This run uses the ASAP7 PDK with modified .lib files. The gates' delay, capacitance and power values were changed, so the results differ from those of the original ASAP7. The other PDK files (.lef, .gds, wire RC) are unchanged.

===== src/rtl/serial_add_seq.sv =====
// serial_add_seq: digit-serial adder sequencer.
// Adds two WIDTH-bit operands using a single 2-bit digit slice, one digit
// per clock, LSB digit first. The carry between digits is held in a register.
// Handshake: start is accepted in IDLE or DONE. busy is high while digits
// are processed. done pulses for one cycle when sum/cout are valid.
// WIDTH must be even and at least 4.
module serial_add_seq #(
    parameter int WIDTH = 8
) (
    input  logic             clk,
    input  logic             reset,
    input  logic             start,
    input  logic [WIDTH-1:0] a,
    input  logic [WIDTH-1:0] b,
    input  logic             cin,
    output logic             busy,
    output logic             done,
    output logic [WIDTH-1:0] sum,
    output logic             cout
);

    localparam int N     = WIDTH / 2;
    localparam int IDX_W = (N > 1) ? $clog2(N) : 1;
    localparam logic [IDX_W-1:0] IDX_LAST = IDX_W'(N - 1);

    typedef enum logic [1:0] {
        IDLE = 2'd0,
        RUN  = 2'd1,
        DONE = 2'd2
    } state_t;

    state_t           state;
    logic [WIDTH-1:0] a_q;
    logic [WIDTH-1:0] b_q;
    logic             carry;
    logic [IDX_W-1:0] idx;

    logic [1:0]       dig_a;
    logic [1:0]       dig_b;
    logic [1:0]       dig_sum;
    logic             dig_carry;

    // Carry out of a 2-bit digit add, in carry-lookahead form.
    function automatic logic carry2(input logic a1, input logic a0,
                                    input logic b1, input logic b0,
                                    input logic ci);
        carry2 = (a1 & b1)
               | (a1 & a0 & b0)
               | (a0 & b1 & b0)
               | (ci & (a1 | b1) & (a0 | b0 | (a1 & b1)));
    endfunction

    // Low two bits of a 2-bit digit add; the carry comes from carry2.
    function automatic logic [1:0] digit_sum2(input logic [1:0] x,
                                              input logic [1:0] y,
                                              input logic       ci);
        digit_sum2 = x + y + {1'b0, ci};
    endfunction

    // Select the operand digit addressed by idx and evaluate the digit slice.
    always_comb begin
        dig_a = '0;
        dig_b = '0;
        for (int i = 0; i < N; i++) begin
            if (idx == IDX_W'(i)) begin
                dig_a = a_q[2*i +: 2];
                dig_b = b_q[2*i +: 2];
            end
        end
        dig_sum   = digit_sum2(dig_a, dig_b, carry);
        dig_carry = carry2(dig_a[1], dig_a[0], dig_b[1], dig_b[0], carry);
    end

    // Sequencer FSM with registered handshake and result outputs.
    always_ff @(posedge clk) begin
        if (reset) begin
            state <= IDLE;
            busy  <= 1'b0;
            done  <= 1'b0;
            sum   <= '0;
            cout  <= 1'b0;
            idx   <= '0;
            carry <= 1'b0;
        end else begin
            case (state)
                IDLE, DONE: begin
                    done <= 1'b0;
                    if (start) begin
                        a_q   <= a;
                        b_q   <= b;
                        carry <= cin;
                        idx   <= '0;
                        sum   <= '0;
                        busy  <= 1'b1;
                        state <= RUN;
                    end else begin
                        busy  <= 1'b0;
                        state <= IDLE;
                    end
                end
                RUN: begin
                    for (int i = 0; i < N; i++) begin
                        if (idx == IDX_W'(i)) begin
                            sum[2*i +: 2] <= dig_sum;
                        end
                    end
                    carry <= dig_carry;
                    if (idx == IDX_LAST) begin
                        // Last digit: publish the carry and park idx at zero.
                        cout  <= dig_carry;
                        idx   <= '0;
                        busy  <= 1'b0;
                        done  <= 1'b1;
                        state <= DONE;
                    end else begin
                        idx <= idx + 1'b1;
                    end
                end
                default: begin
                    busy  <= 1'b0;
                    done  <= 1'b0;
                    state <= IDLE;
                end
            endcase
        end
    end

endmodule


===== config.mk =====
export PLATFORM = asap7
export DESIGN_NAME = serial_add_seq
export DESIGN_NICKNAME = d
export VERILOG_FILES = /design/src/rtl/serial_add_seq.sv
export SDC_FILE = /design/constraint.sdc
export NUM_CORES = 1
export LEC_CHECK = 0
export ABC_AREA = 1
export BUFFER_PORTS_ARGS = -buffer_cell BUFx4_ASAP7_75t_R
export CORE_UTILIZATION = 50
export CORNER = WC
export CTS_CLUSTER_SIZE = 25
export DETAILED_ROUTE_END_ITERATION = 8
export PLACE_DENSITY_LB_ADDON = 0.12
export SKIP_LAST_GASP = 1
export SLEW_MARGIN = 15
export SYNTH_ARGS = -nofsm -noshare
export SYNTH_HDL_FRONTEND = slang
export SYNTH_SLANG_ARGS = --single-unit
export WC_NLDM_LIB_FILES = /design/modified/asap7sc7p5t_AO_RVT_SS_nldm_211120.lib /design/modified/asap7sc7p5t_INVBUF_RVT_SS_nldm_220122.lib /design/modified/asap7sc7p5t_OA_RVT_SS_nldm_211120.lib /design/modified/asap7sc7p5t_SIMPLE_RVT_SS_nldm_211120.lib /design/modified/asap7sc7p5t_SEQ_RVT_SS_nldm_220123.lib

===== constraint.sdc =====
# times in ps, capacitances in fF
create_clock -name clk -period 920 [get_ports clk]
set_clock_uncertainty 10 [all_clocks]
set_input_delay 46 -clock clk [delete_from_list [all_inputs] [get_ports clk]]
set_output_delay 46 -clock clk [all_outputs]
set_load 1 [all_outputs]

===== asap7_excerpts/config.mk =====
# Excerpt of asap7/config.mk
# A value set with ?= is a default, which the design's own settings replace.
export DONT_USE_CELLS          = *x1p*_ASAP7* *xp*_ASAP7*
export DONT_USE_CELLS          += SDF* ICG*
export PLACE_DENSITY ?= 0.60
export MIN_ROUTING_LAYER       ?= M2
export MIN_CLK_ROUTING_LAYER   ?= M4
export MAX_ROUTING_LAYER       ?= M7

===== asap7_excerpts/tech.lef =====
# Excerpt of asap7/lef/asap7_tech_1x_201209.lef
LAYER M1
  TYPE ROUTING ;
  DIRECTION VERTICAL ;
  PITCH 0.036 ;
  WIDTH 0.018 ;
END M1
LAYER M2
  TYPE ROUTING ;
  DIRECTION HORIZONTAL ;
  WIDTH 0.018 ;
  PITCH 0.045 0.036 ;
END M2
LAYER M3
  TYPE ROUTING ;
  DIRECTION VERTICAL ;
  PITCH 0.036 ;
  WIDTH 0.018 ;
END M3
LAYER M4
  TYPE ROUTING ;
  DIRECTION HORIZONTAL ;
  PITCH 0.048 ;
  WIDTH 0.024 ;
END M4
LAYER M5
  TYPE ROUTING ;
  DIRECTION VERTICAL ;
  PITCH 0.048 ;
  WIDTH 0.024 ;
END M5
LAYER M6
  TYPE ROUTING ;
  DIRECTION HORIZONTAL ;
  PITCH 0.064 ;
  WIDTH 0.032 ;
END M6
LAYER M7
  TYPE ROUTING ;
  DIRECTION VERTICAL ;
  PITCH 0.064 ;
  WIDTH 0.032 ;
  TYPE ROUTING ;
  DIRECTION VERTICAL ;
END M7
# Excerpt of asap7/lef/asap7sc7p5t_28_R_1x_220121a.lef
SITE asap7sc7p5t
  CLASS CORE ;
  SIZE 0.054 BY 0.270 ;
END asap7sc7p5t

===== asap7_excerpts/setRC.tcl =====
# Excerpt of asap7/setRC.tcl
# Resistance in kohm and capacitance in fF, per um of wire. Final timing uses extracted values instead.
set_layer_rc -layer M2 -resistance 4.62311E-02 -capacitance 1.84542E-01
set_layer_rc -layer M3 -resistance 3.63251E-02 -capacitance 1.53955E-01
set_layer_rc -layer M4 -resistance 2.03083E-02 -capacitance 1.89434E-01
set_layer_rc -layer M5 -resistance 1.93005E-02 -capacitance 1.71593E-01
set_layer_rc -layer M6 -resistance 1.18619E-02 -capacitance 1.76146E-01
set_layer_rc -layer M7 -resistance 1.25311E-02 -capacitance 1.47030E-01
set_wire_rc -signal -resistance 3.23151E-02 -capacitance 1.73323E-01
set_wire_rc -clock -resistance 5.13971E-02 -capacitance 1.44549E-01

===== asap7_excerpts/modified/cells.lib =====
/* Modified .lib (not the original ASAP7 values) */
/* Excerpt of the modified library that the flow read. It holds, for a selection of cell families,
   the type with the most total area after synthesis of run 1. It also covers part of the worst
   setup path after synthesis of run 1. Some of that path's arcs have their delay table, with only
   the index points near the path's slews and loads. Where several tables fit an arc's edges, the
   slowest sets its delay; tables that set no delay on this path are left out. The other tables are
   samples, cut to their first index points. All files have the units and conditions of the first.
   Everything else is left out. */
/* /design/modified/asap7sc7p5t_AO_RVT_SS_nldm_211120.lib (modified) */
library (asap7sc7p5t_AO_RVT_SS_nldm_211120) {
  delay_model : table_lookup;
  capacitive_load_unit (1,ff);
  leakage_power_unit : "1pW";
  time_unit : "1ps";
  voltage_unit : "1V";
  nom_voltage : 0.63;
  lu_table_template (delay_template_7x7_x1) {
    variable_1 : input_net_transition;
    variable_2 : total_output_net_capacitance;
  }
  power_lut_template (power_template_7x7_x1) {
    variable_1 : input_transition_time;
    variable_2 : total_output_net_capacitance;
  }
  cell (AO21x1_ASAP7_75t_R) {
    area : 0.08748;
    leakage_power () {
      value : 590.361;
    }
    pin (Y) {
      direction : output;
      function : "(A1 * A2) + (B)";
      internal_power () {
        related_pin : "B";
        when : "(!A1 * !A2)";
        rise_power (power_template_7x7_x1) {
          index_1 ("5, 10");
          index_2 ("0.72, 1.44, 2.88");
          values ( \
            "0.0776134, 0.0801594, 0.0821052", \
            "0.0753652, 0.0780098, 0.0801394" \
          );
        }
      }
    }
    pin (A1) {
      direction : input;
      capacitance : 0.493926;
      rise_capacitance : 0.493926;
      fall_capacitance : 0.486778;
    }
    pin (A2) {
      direction : input;
      capacitance : 0.507122;
      rise_capacitance : 0.506893;
      fall_capacitance : 0.507122;
    }
    pin (B) {
      direction : input;
      capacitance : 0.507975;
      rise_capacitance : 0.504327;
      fall_capacitance : 0.507975;
    }
  }
  cell (AOI22x1_ASAP7_75t_R) {
    area : 0.1458;
    pin (Y) {
      direction : output;
      function : "(!A1 * !B1) + (!A1 * !B2) + (!A2 * !B1) + (!A2 * !B2)";
      timing () {
        related_pin : "A2";
        timing_sense : negative_unate;
        timing_type : combinational;
        when : "(A1 * !B1 * B2)";
        cell_rise (delay_template_7x7_x1) {
          index_1 ("80, 160");
          index_2 ("0.72, 1.44, 2.88");
          values ( \
            "51.4251, 62.5938, 81.0583", \
            "65.726, 80.2139, 104.309" \
          );
        }
      }
    }
    pin (A1) {
      direction : input;
      capacitance : 0.94815;
      rise_capacitance : 0.94815;
      fall_capacitance : 0.935584;
    }
    pin (A2) {
      direction : input;
      capacitance : 1.07721;
      rise_capacitance : 1.07721;
      fall_capacitance : 1.07677;
    }
    pin (B1) {
      direction : input;
      capacitance : 0.865083;
      rise_capacitance : 0.865083;
      fall_capacitance : 0.86232;
    }
    pin (B2) {
      direction : input;
      capacitance : 0.996816;
      rise_capacitance : 0.98759;
      fall_capacitance : 0.996816;
    }
  }
}
/* /design/modified/asap7sc7p5t_INVBUF_RVT_SS_nldm_220122.lib (modified) */
library (asap7sc7p5t_INVBUF_RVT_SS_nldm_211120) {
  lu_table_template (delay_template_7x7_x1) {
    variable_1 : input_net_transition;
    variable_2 : total_output_net_capacitance;
  }
  cell (BUFx12f_ASAP7_75t_R) {
    area : 0.26244;
    leakage_power () {
      value : 8033.93;
    }
    pin (Y) {
      direction : output;
      function : "A";
      timing () {
        related_pin : "A";
        timing_sense : positive_unate;
        timing_type : combinational;
        cell_rise (delay_template_7x7_x1) {
          index_1 ("5, 10, 20");
          index_2 ("5.76, 11.52");
          values ( \
            "22.8007, 27.0927", \
            "24.8748, 29.168", \
            "28.8397, 33.1049" \
          );
        }
      }
    }
    pin (A) {
      direction : input;
      capacitance : 2.4804;
      rise_capacitance : 2.4804;
      fall_capacitance : 2.47929;
    }
  }
  cell (INVx1_ASAP7_75t_R) {
    area : 0.04374;
    leakage_power () {
      value : 304.078;
    }
    pin (Y) {
      direction : output;
      function : "!A";
      timing () {
        related_pin : "A";
        timing_sense : negative_unate;
        timing_type : combinational;
        cell_rise (delay_template_7x7_x1) {
          index_1 ("5, 10");
          index_2 ("0.72, 1.44");
          values ( \
            "10.6316, 15.6469", \
            "12.5249, 17.5749" \
          );
        }
      }
    }
    pin (A) {
      direction : input;
      capacitance : 0.630855;
      rise_capacitance : 0.630855;
      fall_capacitance : 0.630142;
    }
  }
}
/* /design/modified/asap7sc7p5t_OA_RVT_SS_nldm_211120.lib (modified) */
library (asap7sc7p5t_OA_RVT_SS_nldm_211120) {
  lu_table_template (delay_template_7x7_x1) {
    variable_1 : input_net_transition;
    variable_2 : total_output_net_capacitance;
  }
  cell (OA21x2_ASAP7_75t_R) {
    area : 0.10206;
    leakage_power () {
      value : 1522.36;
    }
    pin (Y) {
      direction : output;
      function : "(A1 * B) + (A2 * B)";
      timing () {
        related_pin : "A1";
        timing_sense : positive_unate;
        timing_type : combinational;
        cell_rise (delay_template_7x7_x1) {
          index_1 ("5, 10");
          index_2 ("1.44, 2.88");
          values ( \
            "49.2216, 58.6792", \
            "51.7173, 61.1879" \
          );
        }
      }
    }
    pin (A1) {
      direction : input;
      capacitance : 0.641256;
      rise_capacitance : 0.635414;
      fall_capacitance : 0.641256;
    }
    pin (A2) {
      direction : input;
      capacitance : 0.678655;
      rise_capacitance : 0.678655;
      fall_capacitance : 0.677681;
    }
    pin (B) {
      direction : input;
      capacitance : 0.66451;
      rise_capacitance : 0.66451;
      fall_capacitance : 0.656934;
    }
  }
}
/* /design/modified/asap7sc7p5t_SIMPLE_RVT_SS_nldm_211120.lib (modified) */
library (asap7sc7p5t_SIMPLE_RVT_SS_nldm_211120) {
  lu_table_template (delay_template_7x7_x1) {
    variable_1 : input_net_transition;
    variable_2 : total_output_net_capacitance;
  }
  power_lut_template (power_template_7x7_x1) {
    variable_1 : input_transition_time;
    variable_2 : total_output_net_capacitance;
  }
  cell (AND2x2_ASAP7_75t_R) {
    area : 0.08748;
    leakage_power () {
      value : 903.384;
    }
    pin (Y) {
      direction : output;
      function : "(A * B)";
      timing () {
        related_pin : "B";
        timing_sense : positive_unate;
        timing_type : combinational;
        cell_fall (delay_template_7x7_x1) {
          index_1 ("20, 40");
          index_2 ("1.44, 2.88");
          values ( \
            "65.7318, 74.8983", \
            "79.7741, 88.7728" \
          );
        }
      }
    }
    pin (A) {
      direction : input;
      capacitance : 0.384847;
      rise_capacitance : 0.384847;
      fall_capacitance : 0.375952;
    }
    pin (B) {
      direction : input;
      capacitance : 0.421734;
      rise_capacitance : 0.421304;
      fall_capacitance : 0.421734;
    }
  }
  cell (FAx1_ASAP7_75t_R) {
    area : 0.20412;
    leakage_power () {
      value : 1552;
    }
    pin (CON) {
      direction : output;
      function : "(!A * !B) + (!A * !CI) + (!B * !CI)";
    }
    pin (SN) {
      direction : output;
      function : "(A * B * !CI) + (A * !B * CI) + (!A * B * CI) + (!A * !B * !CI)";
      timing () {
        related_pin : "B";
        timing_sense : non_unate;
        timing_type : combinational;
        cell_fall (delay_template_7x7_x1) {
          index_1 ("20, 40, 80");
          index_2 ("0.72, 1.44");
          values ( \
            "68.2864, 93.3759", \
            "74.6388, 99.6087", \
            "88.0816, 113.581" \
          );
        }
      }
    }
    pin (A) {
      direction : input;
      capacitance : 1.46284;
      rise_capacitance : 1.46284;
      fall_capacitance : 1.45996;
    }
    pin (B) {
      direction : input;
      capacitance : 1.6006;
      rise_capacitance : 1.59971;
      fall_capacitance : 1.6006;
    }
    pin (CI) {
      direction : input;
      capacitance : 1.21461;
      rise_capacitance : 1.2106;
      fall_capacitance : 1.21461;
    }
  }
  cell (NAND2x1_ASAP7_75t_R) {
    area : 0.08748;
    leakage_power () {
      value : 581.343;
    }
    pin (Y) {
      direction : output;
      function : "(!A) + (!B)";
      timing () {
        related_pin : "A";
        timing_sense : negative_unate;
        timing_type : combinational;
        cell_rise (delay_template_7x7_x1) {
          index_1 ("40, 80");
          index_2 ("2.88, 5.76");
          values ( \
            "74.5478, 106.824", \
            "99.6922, 133.967" \
          );
        }
      }
    }
    pin (A) {
      direction : input;
      capacitance : 1.01739;
      rise_capacitance : 1.01739;
      fall_capacitance : 0.981662;
    }
    pin (B) {
      direction : input;
      capacitance : 1.01689;
      rise_capacitance : 1.01679;
      fall_capacitance : 1.01689;
    }
  }
  cell (NOR2x1_ASAP7_75t_R) {
    area : 0.08748;
    leakage_power () {
      value : 703.316;
    }
    pin (Y) {
      direction : output;
      function : "(!A * !B)";
      timing () {
        related_pin : "A";
        timing_sense : negative_unate;
        timing_type : combinational;
        cell_fall (delay_template_7x7_x1) {
          index_1 ("80, 160");
          index_2 ("0.72, 1.44");
          values ( \
            "54.0866, 64.542", \
            "75.2285, 89.6544" \
          );
        }
      }
      internal_power () {
        related_pin : "B";
        rise_power (power_template_7x7_x1) {
          index_1 ("5, 10, 20");
          index_2 ("0.72, 1.44, 2.88");
          values ( \
            "0.145041, 0.147152, 0.148311", \
            "0.141152, 0.143684, 0.145802", \
            "0.138015, 0.140075, 0.143237" \
          );
        }
      }
    }
    pin (A) {
      direction : input;
      capacitance : 0.855587;
      rise_capacitance : 0.830914;
      fall_capacitance : 0.855587;
    }
    pin (B) {
      direction : input;
      capacitance : 0.869645;
      rise_capacitance : 0.869645;
      fall_capacitance : 0.868077;
    }
  }
  cell (OR3x1_ASAP7_75t_R) {
    area : 0.08748;
    leakage_power () {
      value : 588.853;
    }
    pin (Y) {
      direction : output;
      function : "(A) + (B) + (C)";
      timing () {
        related_pin : "A";
        timing_sense : positive_unate;
        timing_type : combinational;
        cell_rise (delay_template_7x7_x1) {
          index_1 ("5, 10");
          index_2 ("0.72, 1.44, 2.88");
          values ( \
            "21.1759, 26.5405, 36.8202", \
            "23.0956, 28.4866, 38.8147" \
          );
        }
      }
    }
    pin (A) {
      direction : input;
      capacitance : 0.664507;
      rise_capacitance : 0.664507;
      fall_capacitance : 0.663611;
    }
    pin (B) {
      direction : input;
      capacitance : 0.618193;
      rise_capacitance : 0.610214;
      fall_capacitance : 0.618193;
    }
    pin (C) {
      direction : input;
      capacitance : 0.618823;
      rise_capacitance : 0.608013;
      fall_capacitance : 0.618823;
    }
  }
}
/* /design/modified/asap7sc7p5t_SEQ_RVT_SS_nldm_220123.lib (modified) */
library (asap7sc7p5t_SEQ_RVT_SS_nldm_220123) {
  lu_table_template (delay_template_7x7) {
    variable_1 : input_net_transition;
    variable_2 : total_output_net_capacitance;
  }
  power_lut_template (passive_power_template_7x1) {
    variable_1 : input_transition_time;
  }
  cell (DFFHQNx1_ASAP7_75t_R) {
    area : 0.2916;
    leakage_power () {
      value : 2392.66;
    }
    pin (QN) {
      direction : output;
      function : "IQN";
      timing () {
        related_pin : "CLK";
        timing_sense : non_unate;
        timing_type : rising_edge;
        cell_rise (delay_template_7x7) {
          index_1 ("5, 10");
          index_2 ("5.76, 11.52, 23.04");
          values ( \
            "152.018, 204.457, 306.495", \
            "154.508, 206.95, 308.989" \
          );
        }
      }
    }
    pin (CLK) {
      direction : input;
      capacitance : 0.464504;
      rise_capacitance : 0.46443;
      fall_capacitance : 0.464504;
      internal_power () {
        when : "(!D * !QN)";
        fall_power (passive_power_template_7x1) {
          index_1 ("5, 10");
          values ( \
            "0.496432, 0.494119" \
          );
        }
      }
    }
    pin (D) {
      direction : input;
      capacitance : 0.545715;
      rise_capacitance : 0.545715;
      fall_capacitance : 0.539403;
    }
    ff (IQN,IQNN) {
      clocked_on : "CLK";
      next_state : "!D";
    }
  }
}

# results with the modified .lib
== The excerpt's cells in the synthesized netlist of run 1 ==
{| class="wikitable"
|+ Instances and area
! cell type !! number !! area (µm²)
|-
| DFFHQNx1 || 31 || 9.040
|-
| NOR2x1 || 28 || 2.449
|-
| AO21x1 || 25 || 2.187
|-
| INVx1 || 33 || 1.443
|-
| AOI22x1 || 6 || 0.875
|-
| OR3x1 || 9 || 0.787
|-
| NAND2x1 || 8 || 0.700
|-
| OA21x2 || 5 || 0.510
|-
| AND2x2 || 4 || 0.350
|-
| BUFx12f || 1 || 0.262
|-
| FAx1 || 1 || 0.204
|-
| other types (14) || 37 || 4.141
|-
| all cells || 188 || 22.949
|}

== Slew, load and delay along the worst setup path after synthesis of run 1 ==
Ideal clock, no wire load.

* Path type: reg2reg
* Launch clock arrival: 0.0 ps

{| class="wikitable"
|+ Arcs
! cell type !! arc !! edge in and out !! input slew (ps) !! output load (fF) !! arc delay (ps) !! output arrival (ps)
|-
| DFFHQNx1 || CLK to QN || rise to rise || 0.0 || 7.34 || 164.0 || 164.0
|-
| NOR2x2 || A to Y || rise to fall || 163.6 || 4.42 || 102.9 || 266.8
|-
| AOI22x1 || A2 to Y || fall to rise || 105.4 || 1.81 || 73.4 || 340.2
|-
| AND2x4 || A to Y || rise to rise || 92.6 || 2.45 || 86.3 || 426.5
|-
| FAx1 || B to SN || rise to fall || 36.7 || 0.98 || 82.7 || 509.1
|-
| NAND2x1 || A to Y || fall to rise || 62.5 || 3.00 || 90.1 || 599.2
|-
| NOR2x1 || A to Y || rise to fall || 115.5 || 0.51 || 59.9 || 659.1
|-
| AO21x1 || B to Y || fall to fall || 57.4 || 0.42 || 62.1 || 721.2
|-
| AND2x2 || B to Y || fall to fall || 21.0 || 0.54 || 60.7 || 781.9
|}

* Data arrival time: 781.9 ps
* Data required time: 895.0 ps
* Setup slack: 113.1 ps

# results with the modified .lib
==> implementation parameters, run 1 <==
Parameter                              Value

Status
  Result of the run    completed

Routing
  DR DRC count    0
  Starting DRC count in detailed routing    60
  Overall via count from detail_route    1585
  Detailed-routing iteration count for the pre-antenna-repair pass    2
  Antenna Nets Post-Route    0
  Routed WL per cell    1.27 um
  Detailed Route WL    368 um
  Vias/cell    5.47

Floorplan
  Die extent in y    8.77 um
  Row count    24
  Initial core utilization    52.9%
  Core footprint    43.4 um^2
  Die extent in x    8.77 um
  Overall die area    77.0 um^2
  Top Ports    31

Global routing
  Wire length of the first global-routing pass    636 um
  Via count of the first global-routing pass    1594
  Combined global-route utilization of all metal layers    6.46%
  Total grt overflow    0
  Maximum number of pins on one net before global-route repair    34

Finish
  Number of nets at the end of the flow    262
  Syn-to-layout area delta    27.1%
  Share of layout cells above drive strength 1    36.0%
  Diodes inserted    0
  Filler-free cell count of the finished design    290

Clock tree
  TritonCTS Buffers    5
  Clock transition at path regs    49 ps
  Clock tree from TritonCTS    built
  Clk root buf    BUFx2_ASAP7_75t_R
  Maximum number of buffers from clock root to sink    2
  Clock tree sinks    31
  Depth of the CTS H-tree    2
  Clock latency reported for the late side of the worst-skew pair    85 ps

Placed design
  Total half-perimeter wirelength after legalization and detailed placement    292 um
  IO Port Bufs    30
  Final weighted congestion in routability-driven placement    0.482
  Post-Place Cells    263

Yosys
  Mean cell area of the mapped netlist    0.122 um^2
  Number of unique standard cell types used by synthesis    25
  Primary flip-flop cell chosen by synthesis mapping    DFFHQNx1_ASAP7_75t_R
  Cell Area, Synth    22.9 um^2
  Most frequently used cell type in the post-synthesis netlist    INVx1_ASAP7_75t_R
  Share of synthesized registers carrying an async set or reset    0%
  Seq/Total Area, Yosys    39.4%
  Synthesized Nets    209
  Post-Synthesis Cells    188
  Top-area cell type share of the netlist area    39.4%
  Synthesis warning total    1
  List of most frequent post-synthesis cells    33 x INVx1_ASAP7_75t_R, 31 x DFFHQNx1_ASAP7_75t_R, 28 x NOR2x1_ASAP7_75t_R
  Cells taking the most area after synthesis    DFFHQNx1_ASAP7_75t_R 39%, NOR2x1_ASAP7_75t_R 11%, AO21x1_ASAP7_75t_R 9.5%
  Area leader, netlist    DFFHQNx1_ASAP7_75t_R
  Post-synthesis sequential element count    31

Critical path
  Kind of launch point of the worst setup path    register
  Cell-by-cell trace of the critical path    NOR2x2, AOI22x1, AND2x4, FAx1, NAND2x1, NOR2x1, AO21x1, AND2x2
  Worst path bufs/invs    0
  Worst Path Max Fanout    7
  Cell type group with the largest total delay on the critical path    simple AND/OR/NAND/NOR gates
  Nature of the critical path endpoint    register
  Worst path required time    995 ps
  Category of the most critical setup path    reg2reg
  Critical Path AT    949 ps
  Maximum single-stage delay on the critical path    193 ps
  Critical-path cell with the highest stage delay    DFFHQNx1_ASAP7_75t_R

Timing
  Max-Slew Margin vs Limit    32.0%
  Final max-slew violation count    0
  Share of the cycle needed by the critical path after routing    95.0%
  RSZ-0062 raised after global routing    no
  Sum Neg Setup Slack    0 ps
  Fin crit period    874 ps
  Setup violations, final    0
  Max frequency    1.14 GHz
  Transition time of the tightest slew-check pin    218 ps
  Final count of hold timing violations    0

Flow run
  Max Cap Violations    0

Power
  Post-layout power    0.101 mW
  Highest ir drop seen on vdd    0.737 mV
  Lkg Pwr    219 nW
  Pwr/cell area    3450 nW/um^2

Hold path
  Worst hold path type    in2reg
==> cells in the final DEF, fill, tap and decap left out, types with 2 or more instances in the layout <==
cell and n:
INVx1_ASAP7_75t_R 33, DFFHQNx1_ASAP7_75t_R 30, BUFx4_ASAP7_75t_R 30, NOR2x1_ASAP7_75t_R 28, BUFx2_ASAP7_75t_R 27, AO21x1_ASAP7_75t_R 25, AOI21x1_ASAP7_75t_R 10, OR3x1_ASAP7_75t_R 9
NAND2x1_ASAP7_75t_R 8, AOI22x1_ASAP7_75t_R 6, NOR2x2_ASAP7_75t_R 5, OA21x2_ASAP7_75t_R 5, AND2x2_ASAP7_75t_R 4, OR2x2_ASAP7_75t_R 4, OR4x1_ASAP7_75t_R 3, AND2x4_ASAP7_75t_R 2
NAND2x2_ASAP7_75t_R 2, AND3x1_ASAP7_75t_R 2, BUFx8_ASAP7_75t_R 2
==> report_power, final <==
part / leakage, nW / total [mW] / internal (mW) / switching (mW)
combinational: 143 / 0.0310 / 0.0157 / 0.0151
clock: 8.70 / 0.0238 / 0.0132 / 0.0106
sequential: 67.2 / 0.0458 / 0.0422 / 0.00350
==> worst paths after layout <==
kind / cells after the start / endpoint / start / slack [ps]
setup / recovery: 8 / sum[4]$_SDFFE_PP0P_ / idx[1]$_SDFFE_PP0P_ / 46
hold / removal: 3 / sum[3]$_SDFFE_PP0P_ / reset / 6
setup reg to reg: 8 / sum[4]$_SDFFE_PP0P_ / idx[1]$_SDFFE_PP0P_ / 46
hold reg to reg: 1 / sum[6]$_SDFFE_PP0P_ / sum[6]$_SDFFE_PP0P_ / 108
==> logic make-up after synthesis <==
kind of cell | synth area share (%)
adder cells (fa/ha/maj) | 0.889
AND/OR/NAND/NOR | 28.5
buffers and inverters | 10.0
flip-flops | 39.4
AO/OA/AOI/OAI | 21.2
==> per-stage QoR <==
stage	util, %	setup WS [ps]	hold slack, ps	cell area [um^2]
global placement	62.2	58.6	81.4	27.0
floorplan	-	113	59.5	22.9
CTS	65.9	33.0	0.0598	28.6
detailed placement	62.2	41.4	83.0	27.0
global route	67.2	4.22	2.87	29.2
finish	67.2	46.3	6.27	29.2
==> routing by layer <==
layer / wire length [um] / GRT usage, % / part of all wire (%)
M2: 147 / 13.1 / 40
M3: 174 / 12.7 / 47
M4: 27 / 2.90 / 7.3
M5: 19 / 2.81 / 5.2
M6: 0 / 0 / 0
M7: 0 / 0 / 0
==> sequential cells by signal, summed over array words and instances, names as in the netlist <==
register,flops
busy,1
state,1
idx,2
cout,1
a_q,8
done,1
carry,1
b_q,8
sum,8
==> cell type report <==
cell class | instances | area, um^2
clock buffer | 8 | 0.787
fill | 257 | 14.2
inverter | 36 | 1.74
multi-input combinational | 116 | 11.6
sequential | 31 | 9.05
tap | 48 | 1.40
timing repair buffer | 51 | 4.59
==> what timing repair did <==
item                                    in CTS  in global routing
setup buffers                                0                  0
resized for setup                            0                  1
endpoints found under the setup margin       0                  2
hold endpoints to repair                    14                  7
hold buffers                                11                  8
==> worst reg2reg max path, stage by stage (launching register included) <==
cell and delay, ps:
DFFHQNx1_ASAP7_75t_R 193, NOR2x2_ASAP7_75t_R 121, AOI22x1_ASAP7_75t_R 81, AND2x4_ASAP7_75t_R 89, FAx1_ASAP7_75t_R 85, NAND2x1_ASAP7_75t_R 100, NOR2x1_ASAP7_75t_R 70, AO21x1_ASAP7_75t_R 66
AND2x2_ASAP7_75t_R 62
No activity file was read; power rests on OpenSTA's default activity.
==> run 2: changes to the inputs <==
- RECOVER_POWER: unset -> 100
# results with the modified .lib
==> implementation parameters, run 2 (same netlist as run 1, synthesis figures left out) <==
Parameter                              Value

Placed design
  Total half-perimeter wirelength after legalization and detailed placement    292 um (unchanged)
  Final weighted congestion in routability-driven placement    0.482 (unchanged)
  IO Port Bufs    30 (unchanged)

Clock tree
  Clk root buf    BUFx2_ASAP7_75t_R
  Clock transition at path regs    49 ps (about the same)
  Maximum number of buffers from clock root to sink    2 (unchanged)
  Clock tree sinks    31 (unchanged)
  Clock latency reported for the late side of the worst-skew pair    85 ps (about the same)
  Clock tree from TritonCTS    built
  Depth of the CTS H-tree    2 (unchanged)
  TritonCTS Buffers    5 (unchanged)

Critical path
  Worst path required time    995 ps (about the same)
  Startpoint of the most critical register-to-register path    idx[1]$_SDFFE_PP0P_
  Reg-to-reg critical path endpoint    sum[4]$_SDFFE_PP0P_
  Slack of the worst reg-to-reg path    46 ps (about the same)
  Critical Path AT    948 ps (about the same)
  Kind of launch point of the worst setup path    register
  Worst Path Max Fanout    7 (unchanged)
  Category of the most critical setup path    reg2reg
  Reg2Reg Depth    8 (unchanged)
  Nature of the critical path endpoint    register

Routing
  M2 routed wirelength after detailed routing    147 um (unchanged)
  Overall via count from detail_route    1601 (+1.0%)
  Antenna Nets Post-Route    0 (unchanged)
  Detailed Route WL    368 um (unchanged)
  Starting DRC count in detailed routing    59 (-1.7%)
  Routed length on M3    175 um (+0.57%)
  M4 wirelength from detailed routing    26 um (-3.7%)
  Detailed-routing iteration count for the pre-antenna-repair pass    2 (unchanged)
  Routed WL per cell    1.27 um (unchanged)
  DR DRC count    0 (unchanged)
  Vias/cell    5.52 (+1.0%)

Hold path
  Hold path cells    3 (unchanged)
  Worst hold path type    in2reg
  HP Start    reset
  Endpoint of the worst hold-timing path    sum[1]$_SDFFE_PP0P_

Floorplan
  Initial core utilization    52.9% (unchanged)
  Die extent in x    8.77 um (unchanged)
  Die extent in y    8.77 um (unchanged)
  Core footprint    43.4 um^2 (unchanged)
  Row count    24 (unchanged)
  Top Ports    31 (unchanged)
  Overall die area    77.0 um^2 (unchanged)

Finish
  Most frequent cells in the layout    33 x INVx1_ASAP7_75t_R, 30 x NOR2x1_ASAP7_75t_R, 30 x DFFHQNx1_ASAP7_75t_R, 30 x BUFx4_ASAP7_75t_R, 27 x BUFx2_ASAP7_75t_R
  Share of layout cells above drive strength 1    35.1% (-0.83 points)
  Layout fillers    259 (+0.78%)
  Syn-to-layout area delta    26.6%
  Diodes inserted    0 (unchanged)
  Leading cell type in the layout, fill and taps excluded    INVx1_ASAP7_75t_R
  Registers with the most flip-flops    a_q x8, b_q x8, sum x8
  Number of nets at the end of the flow    262 (unchanged)

Timing
  Share of the cycle needed by the critical path after routing    95.0% (about the same)
  RSZ-0062 raised after global routing    no
  Final max-slew violation count    0 (unchanged)
  Fin crit period    874 ps (+0.00730 ps)
  Setup violations, final    0 (unchanged)
  Max-Slew Margin vs Limit    32.0% (about the same)
  Final count of hold timing violations    0 (unchanged)
  Min Hold Slack    6.27 ps (-0.00133 ps)
  Max frequency    1.14 GHz (about the same)
  Sum Neg Setup Slack    0 ps (unchanged)
  Transition time of the tightest slew-check pin    218 ps (-0.0695 ps)

Status
  Result of the run    completed

Global routing
  Via count of the first global-routing pass    1594 (unchanged)
  Wire length of the first global-routing pass    636 um (unchanged)
  Total grt overflow    0 (unchanged)
  Combined global-route utilization of all metal layers    6.46% (unchanged)
  Maximum number of pins on one net before global-route repair    34 (unchanged)

Power
  Pwr/cell area    3450 nW/um^2 (+0.15%)
  Lkg Pwr    218 nW (-0.34%)
  Highest ir drop seen on vdd    0.736 mV (-0.13%)

Flow run
  Max Cap Violations    0 (unchanged)
run 2: cell count changes in the layout (fill, tap and decap cells not counted):
cell	delta
NOR2x2_ASAP7_75t_R	-2
NOR2x1_ASAP7_75t_R	+2
run 2: routing by layer:
| layer | vias up | part of all wire (%) | track usage [%] |
|---|---|---|---|
| M7 | - | 0 | 0 |
| M6 | 0 | 0 | 0 |
| M5 | 0 | 4.9 | 2.81 |
| M4 | 23 | 7.1 | 2.90 |
| M3 | 55 | 48 | 12.7 |
| M2 | 826 | 40 | 13.1 |
| M1 | 697 | - | - |
run 2: layout make-up:
type | instances | area [um^2] | area share (%)
multi-input cells | 116 | 11.5 | 39.5
flip-flops and latches | 31 | 9.05 | 31.2
repair buffers | 51 | 4.59 | 15.8
inverters | 36 | 1.74 | 5.97
well taps | 48 | 1.40 | 4.82
clock buffers | 8 | 0.787 | 2.71
run 2: worst max-delay path by stage:
| stage | start | to |
|---|---|---|
| 2_1_floorplan | idx[1]$_SDFFE_PP0P_ | sum[0]$_SDFFE_PP0P_ |
| 3_5_place_dp | idx[0]$_SDFFE_PP0P_ | sum[2]$_SDFFE_PP0P_ |
| 6_report | idx[1]$_SDFFE_PP0P_ | sum[4]$_SDFFE_PP0P_ |
| 4_1_cts | idx[0]$_SDFFE_PP0P_ | sum[2]$_SDFFE_PP0P_ |
| 3_3_place_gp | idx[0]$_SDFFE_PP0P_ | sum[4]$_SDFFE_PP0P_ |
| 5_1_grt | idx[1]$_SDFFE_PP0P_ | sum[2]$_SDFFE_PP0P_ |
run 2: stage by stage:
step | cells | cell area, um^2 | setup slack, ps | utilization (%) | total power, mW
3_3_place_gp | 263 | 27.0 | 58.6 | 62.2 | 0.0766
6_report | 290 | 29.1 | 46.2 | 67.0 | 0.100
2_1_floorplan | 188 | 22.9 | 113 | - | 0.0715
5_1_grt | 290 | 29.1 | 4.22 | 67.0 | 0.104
3_5_place_dp | 263 | 27.0 | 41.4 | 62.2 | 0.0770
4_1_cts | 282 | 28.6 | 33.0 | 65.9 | 0.100
run 2: power breakdown:
group / switching, mW / total, mW / internal, mW
registers: 0.00349 / 0.0458 / 0.0422
logic: 0.0150 / 0.0308 / 0.0156
clock network: 0.0106 / 0.0238 / 0.0132
total: 0.0290 / 0.100 / 0.0711
run 2: worst max-delay path, stage by stage, from the launching register on:
cell and delay [ps]:
DFFHQNx1_ASAP7_75t_R 193, NOR2x2_ASAP7_75t_R 120, AOI22x1_ASAP7_75t_R 80, AND2x4_ASAP7_75t_R 89, FAx1_ASAP7_75t_R 84, NAND2x1_ASAP7_75t_R 99, NOR2x1_ASAP7_75t_R 69, AO21x1_ASAP7_75t_R 65
AND2x2_ASAP7_75t_R 62
run 2: repair_timing:
| action | in CTS | in global routing |
|---|---|---|
| hold endpoints to repair | 14 | 7 |
| setup buffers | 0 | 0 |
| hold buffers | 11 | 8 |
| resized for setup | 0 | 1 |
| setup endpoints to repair | 0 | 2 |
==> run 3: changes to the inputs <==
- PLACE_DENSITY: unset -> 0.86
- PLACE_DENSITY_LB_ADDON: 0.12 -> unset
# results with the modified .lib
==> implementation parameters, run 3 (same netlist as run 1, synthesis figures left out) <==
Parameter                              Value

Timing
  RSZ-0062 raised after global routing    no
  Final max-slew violation count    0 (unchanged)
  Share of the cycle needed by the critical path after routing    95.4% (+0.42 points)
  Transition time of the tightest slew-check pin    195 ps (-22.1 ps)
  Sum Neg Setup Slack    0 ps (unchanged)
  Setup violations, final    0 (unchanged)
  Final worst slack    42.4 ps (-3.83 ps)
  Fin crit period    878 ps (+3.83 ps)
  Max frequency    1.14 GHz (-0.44%)
  Max-Slew Margin vs Limit    38.9% (+6.9 points)
  Final count of hold timing violations    0 (unchanged)

Power
  Highest ir drop seen on vdd    0.796 mV (+8.1%)
  Lkg Pwr    217 nW (-0.59%)
  Post-layout power    0.100 mW (about the same)
  Pwr/cell area    3460 nW/um^2 (+0.11%)

Status
  Result of the run    completed

Routing
  Overall via count from detail_route    1602 (+0.062%)
  Vias/cell    5.54 (+0.41%)
  Detailed-routing iteration count for the pre-antenna-repair pass    2 (unchanged)
  Starting DRC count in detailed routing    60 (+1.7%)
  DR DRC count    0 (unchanged)
  Routed WL per cell    1.27 um (-0.20%)
  Antenna Nets Post-Route    0 (unchanged)
  Detailed Route WL    366 um (-0.54%)

Clock tree
  Clock tree from TritonCTS    built
  Maximum number of buffers from clock root to sink    2 (unchanged)
  Hold buffer count at cts    13 (+2)
  TritonCTS Buffers    5 (unchanged)
  Depth of the CTS H-tree    2 (unchanged)
  Total setup buffers inserted after CTS    0 (unchanged)
  Clock tree sinks    31 (unchanged)
  Number of gates resized after CTS    0 (unchanged)
  Clock latency reported for the late side of the worst-skew pair    85 ps (about the same)
  Clock transition at path regs    51 ps (+2 ps)
  Clk root buf    BUFx2_ASAP7_75t_R

Floorplan
  Overall die area    77.0 um^2 (unchanged)
  Top Ports    31 (unchanged)
  Row count    24 (unchanged)
  Die extent in x    8.77 um (unchanged)
  Initial core utilization    52.9% (unchanged)
  Core footprint    43.4 um^2 (unchanged)
  Die extent in y    8.77 um (unchanged)

Critical path
  Cell-by-cell trace of the critical path    BUFx2, INVx8, NOR2x1, AOI22x1, AND2x4, FAx1, NAND2x1, NOR2x1, AO21x1, AND2x2
  Startpoint of the most critical register-to-register path    idx[0]$_SDFFE_PP0P_
  Critical Path Most Common Cell    NOR2x1_ASAP7_75t_R
  Category of the most critical setup path    reg2reg
  Reg2Reg Depth    10 (+2)
  Critical-path cell with the highest stage delay    DFFHQNx1_ASAP7_75t_R
  Maximum single-stage delay on the critical path    154 ps (-40 ps)
  Slack of the worst reg-to-reg path    42 ps (-4 ps)
  Worst Path Max Fanout    7 (unchanged)
  Worst path required time    994 ps (about the same)
  Kind of launch point of the worst setup path    register
  Reg-to-reg critical path endpoint    sum[0]$_SDFFE_PP0P_
  Critical Path AT    952 ps (+3 ps)
  Nature of the critical path endpoint    register

Hold path
  Hold path cells    3 (unchanged)
  HP Start    cin
  Worst hold path type    in2reg
  Endpoint of the worst hold-timing path    carry$_SDFFE_PP0P_

Global routing
  Via count of the first global-routing pass    1630 (+2.3%)
  Total grt overflow    0 (unchanged)
  Combined global-route utilization of all metal layers    6.51% (+0.050 points)
  Maximum number of pins on one net before global-route repair    30 (-12%)
  Wire length of the first global-routing pass    645 um (+1.4%)

Finish
  Syn-to-layout area delta    26.5%
  Most frequent cells in the layout    33 x INVx1_ASAP7_75t_R, 31 x DFFHQNx1_ASAP7_75t_R, 30 x BUFx4_ASAP7_75t_R, 29 x NOR2x1_ASAP7_75t_R, 26 x BUFx2_ASAP7_75t_R
  Leading cell type in the layout, fill and taps excluded    INVx1_ASAP7_75t_R
  Number of nets at the end of the flow    261 (-0.38%)
  Registers with the most flip-flops    a_q x8, b_q x8, sum x8
  Post-route cell area    29.0 um^2 (-0.10%)
  Utilization after layout    66.9% (-0.067 points)
  Diodes inserted    0 (unchanged)
  Share of layout cells above drive strength 1    34.9% (-0.27 points)

Flow run
  Max Cap Violations    0 (unchanged)

Placed design
  IO Port Bufs    30 (unchanged)
  Post-detailed-placement cell area    27.0 um^2 (unchanged)
  Final weighted congestion in routability-driven placement    0.483 (+0.21%)
  Setup Slack @ Placement    55.3 ps (+14.0 ps)
  Total half-perimeter wirelength after legalization and detailed placement    281 um (-3.7%)
-- run 3: changes by cell type in the layout (fill, tap and decap cells not counted), sizes merged --
cell | previous run | this run
BUF | 59 | 58
-- run 3: final cells by class --
cell class	count	area [um^2]
Fill cell	215	14.4
Multi-Input combinational cell	116	11.5
Sequential cell	31	9.04
Timing Repair Buffer	50	4.52
Inverter	36	1.74
Tap cell	48	1.40
Clock buffer	8	0.787
-- run 3: report_power, final --
part           leakage [nW]  internal, mW  switching (mW)
logic                   141        0.0155          0.0154
registers              66.7        0.0422         0.00325
clock network          8.70        0.0132          0.0106
-- run 3: how the worst max path moves through the flow --
| stage | end | slack, ps | start | cells past startpoint |
|---|---|---|---|---|
| finish | sum[0]$_SDFFE_PP0P_ | 42 | idx[0]$_SDFFE_PP0P_ | 10 |
| global route | sum[4]$_SDFFE_PP0P_ | 5 | idx[0]$_SDFFE_PP0P_ | 10 |
| CTS | sum[0]$_SDFFE_PP0P_ | 45 | idx[0]$_SDFFE_PP0P_ | 10 |
| detailed placement | sum[0]$_SDFFE_PP0P_ | 55 | idx[0]$_SDFFE_PP0P_ | 10 |
| global placement | sum[2]$_SDFFE_PP0P_ | 76 | idx[0]$_SDFFE_PP0P_ | 10 |
| floorplan | sum[0]$_SDFFE_PP0P_ | 113 | idx[1]$_SDFFE_PP0P_ | 8 |
-- run 3: metal layers --
layer	up-vias	global-route usage (%)	wire length, um
M7	-	0	0
M6	0	0	0
M5	0	2.58	15
M4	21	3.06	26
M3	61	13.1	174
M2	825	13.0	149
M1	695	-	-
-- run 3: worst max-delay path, delay by kind of cell (launching register included) --
| family | cells | cell delay [ps] |
|---|---|---|
| AND/OR/NAND/NOR | 5 | 381 |
| adder cells (fa/ha/maj) | 1 | 105 |
| flip-flops | 1 | 154 |
| AO/OA/AOI/OAI | 2 | 125 |
| buffers and inverters | 2 | 102 |
-- run 3: stage by stage --
step / std cells / hold WS [ps]
global placement: 263 / 81.3
global route: 289 / 2.66
CTS: 284 / 0.0278
finish: 289 / 4.56
floorplan: 188 / 59.5
detailed placement: 263 / 81.9
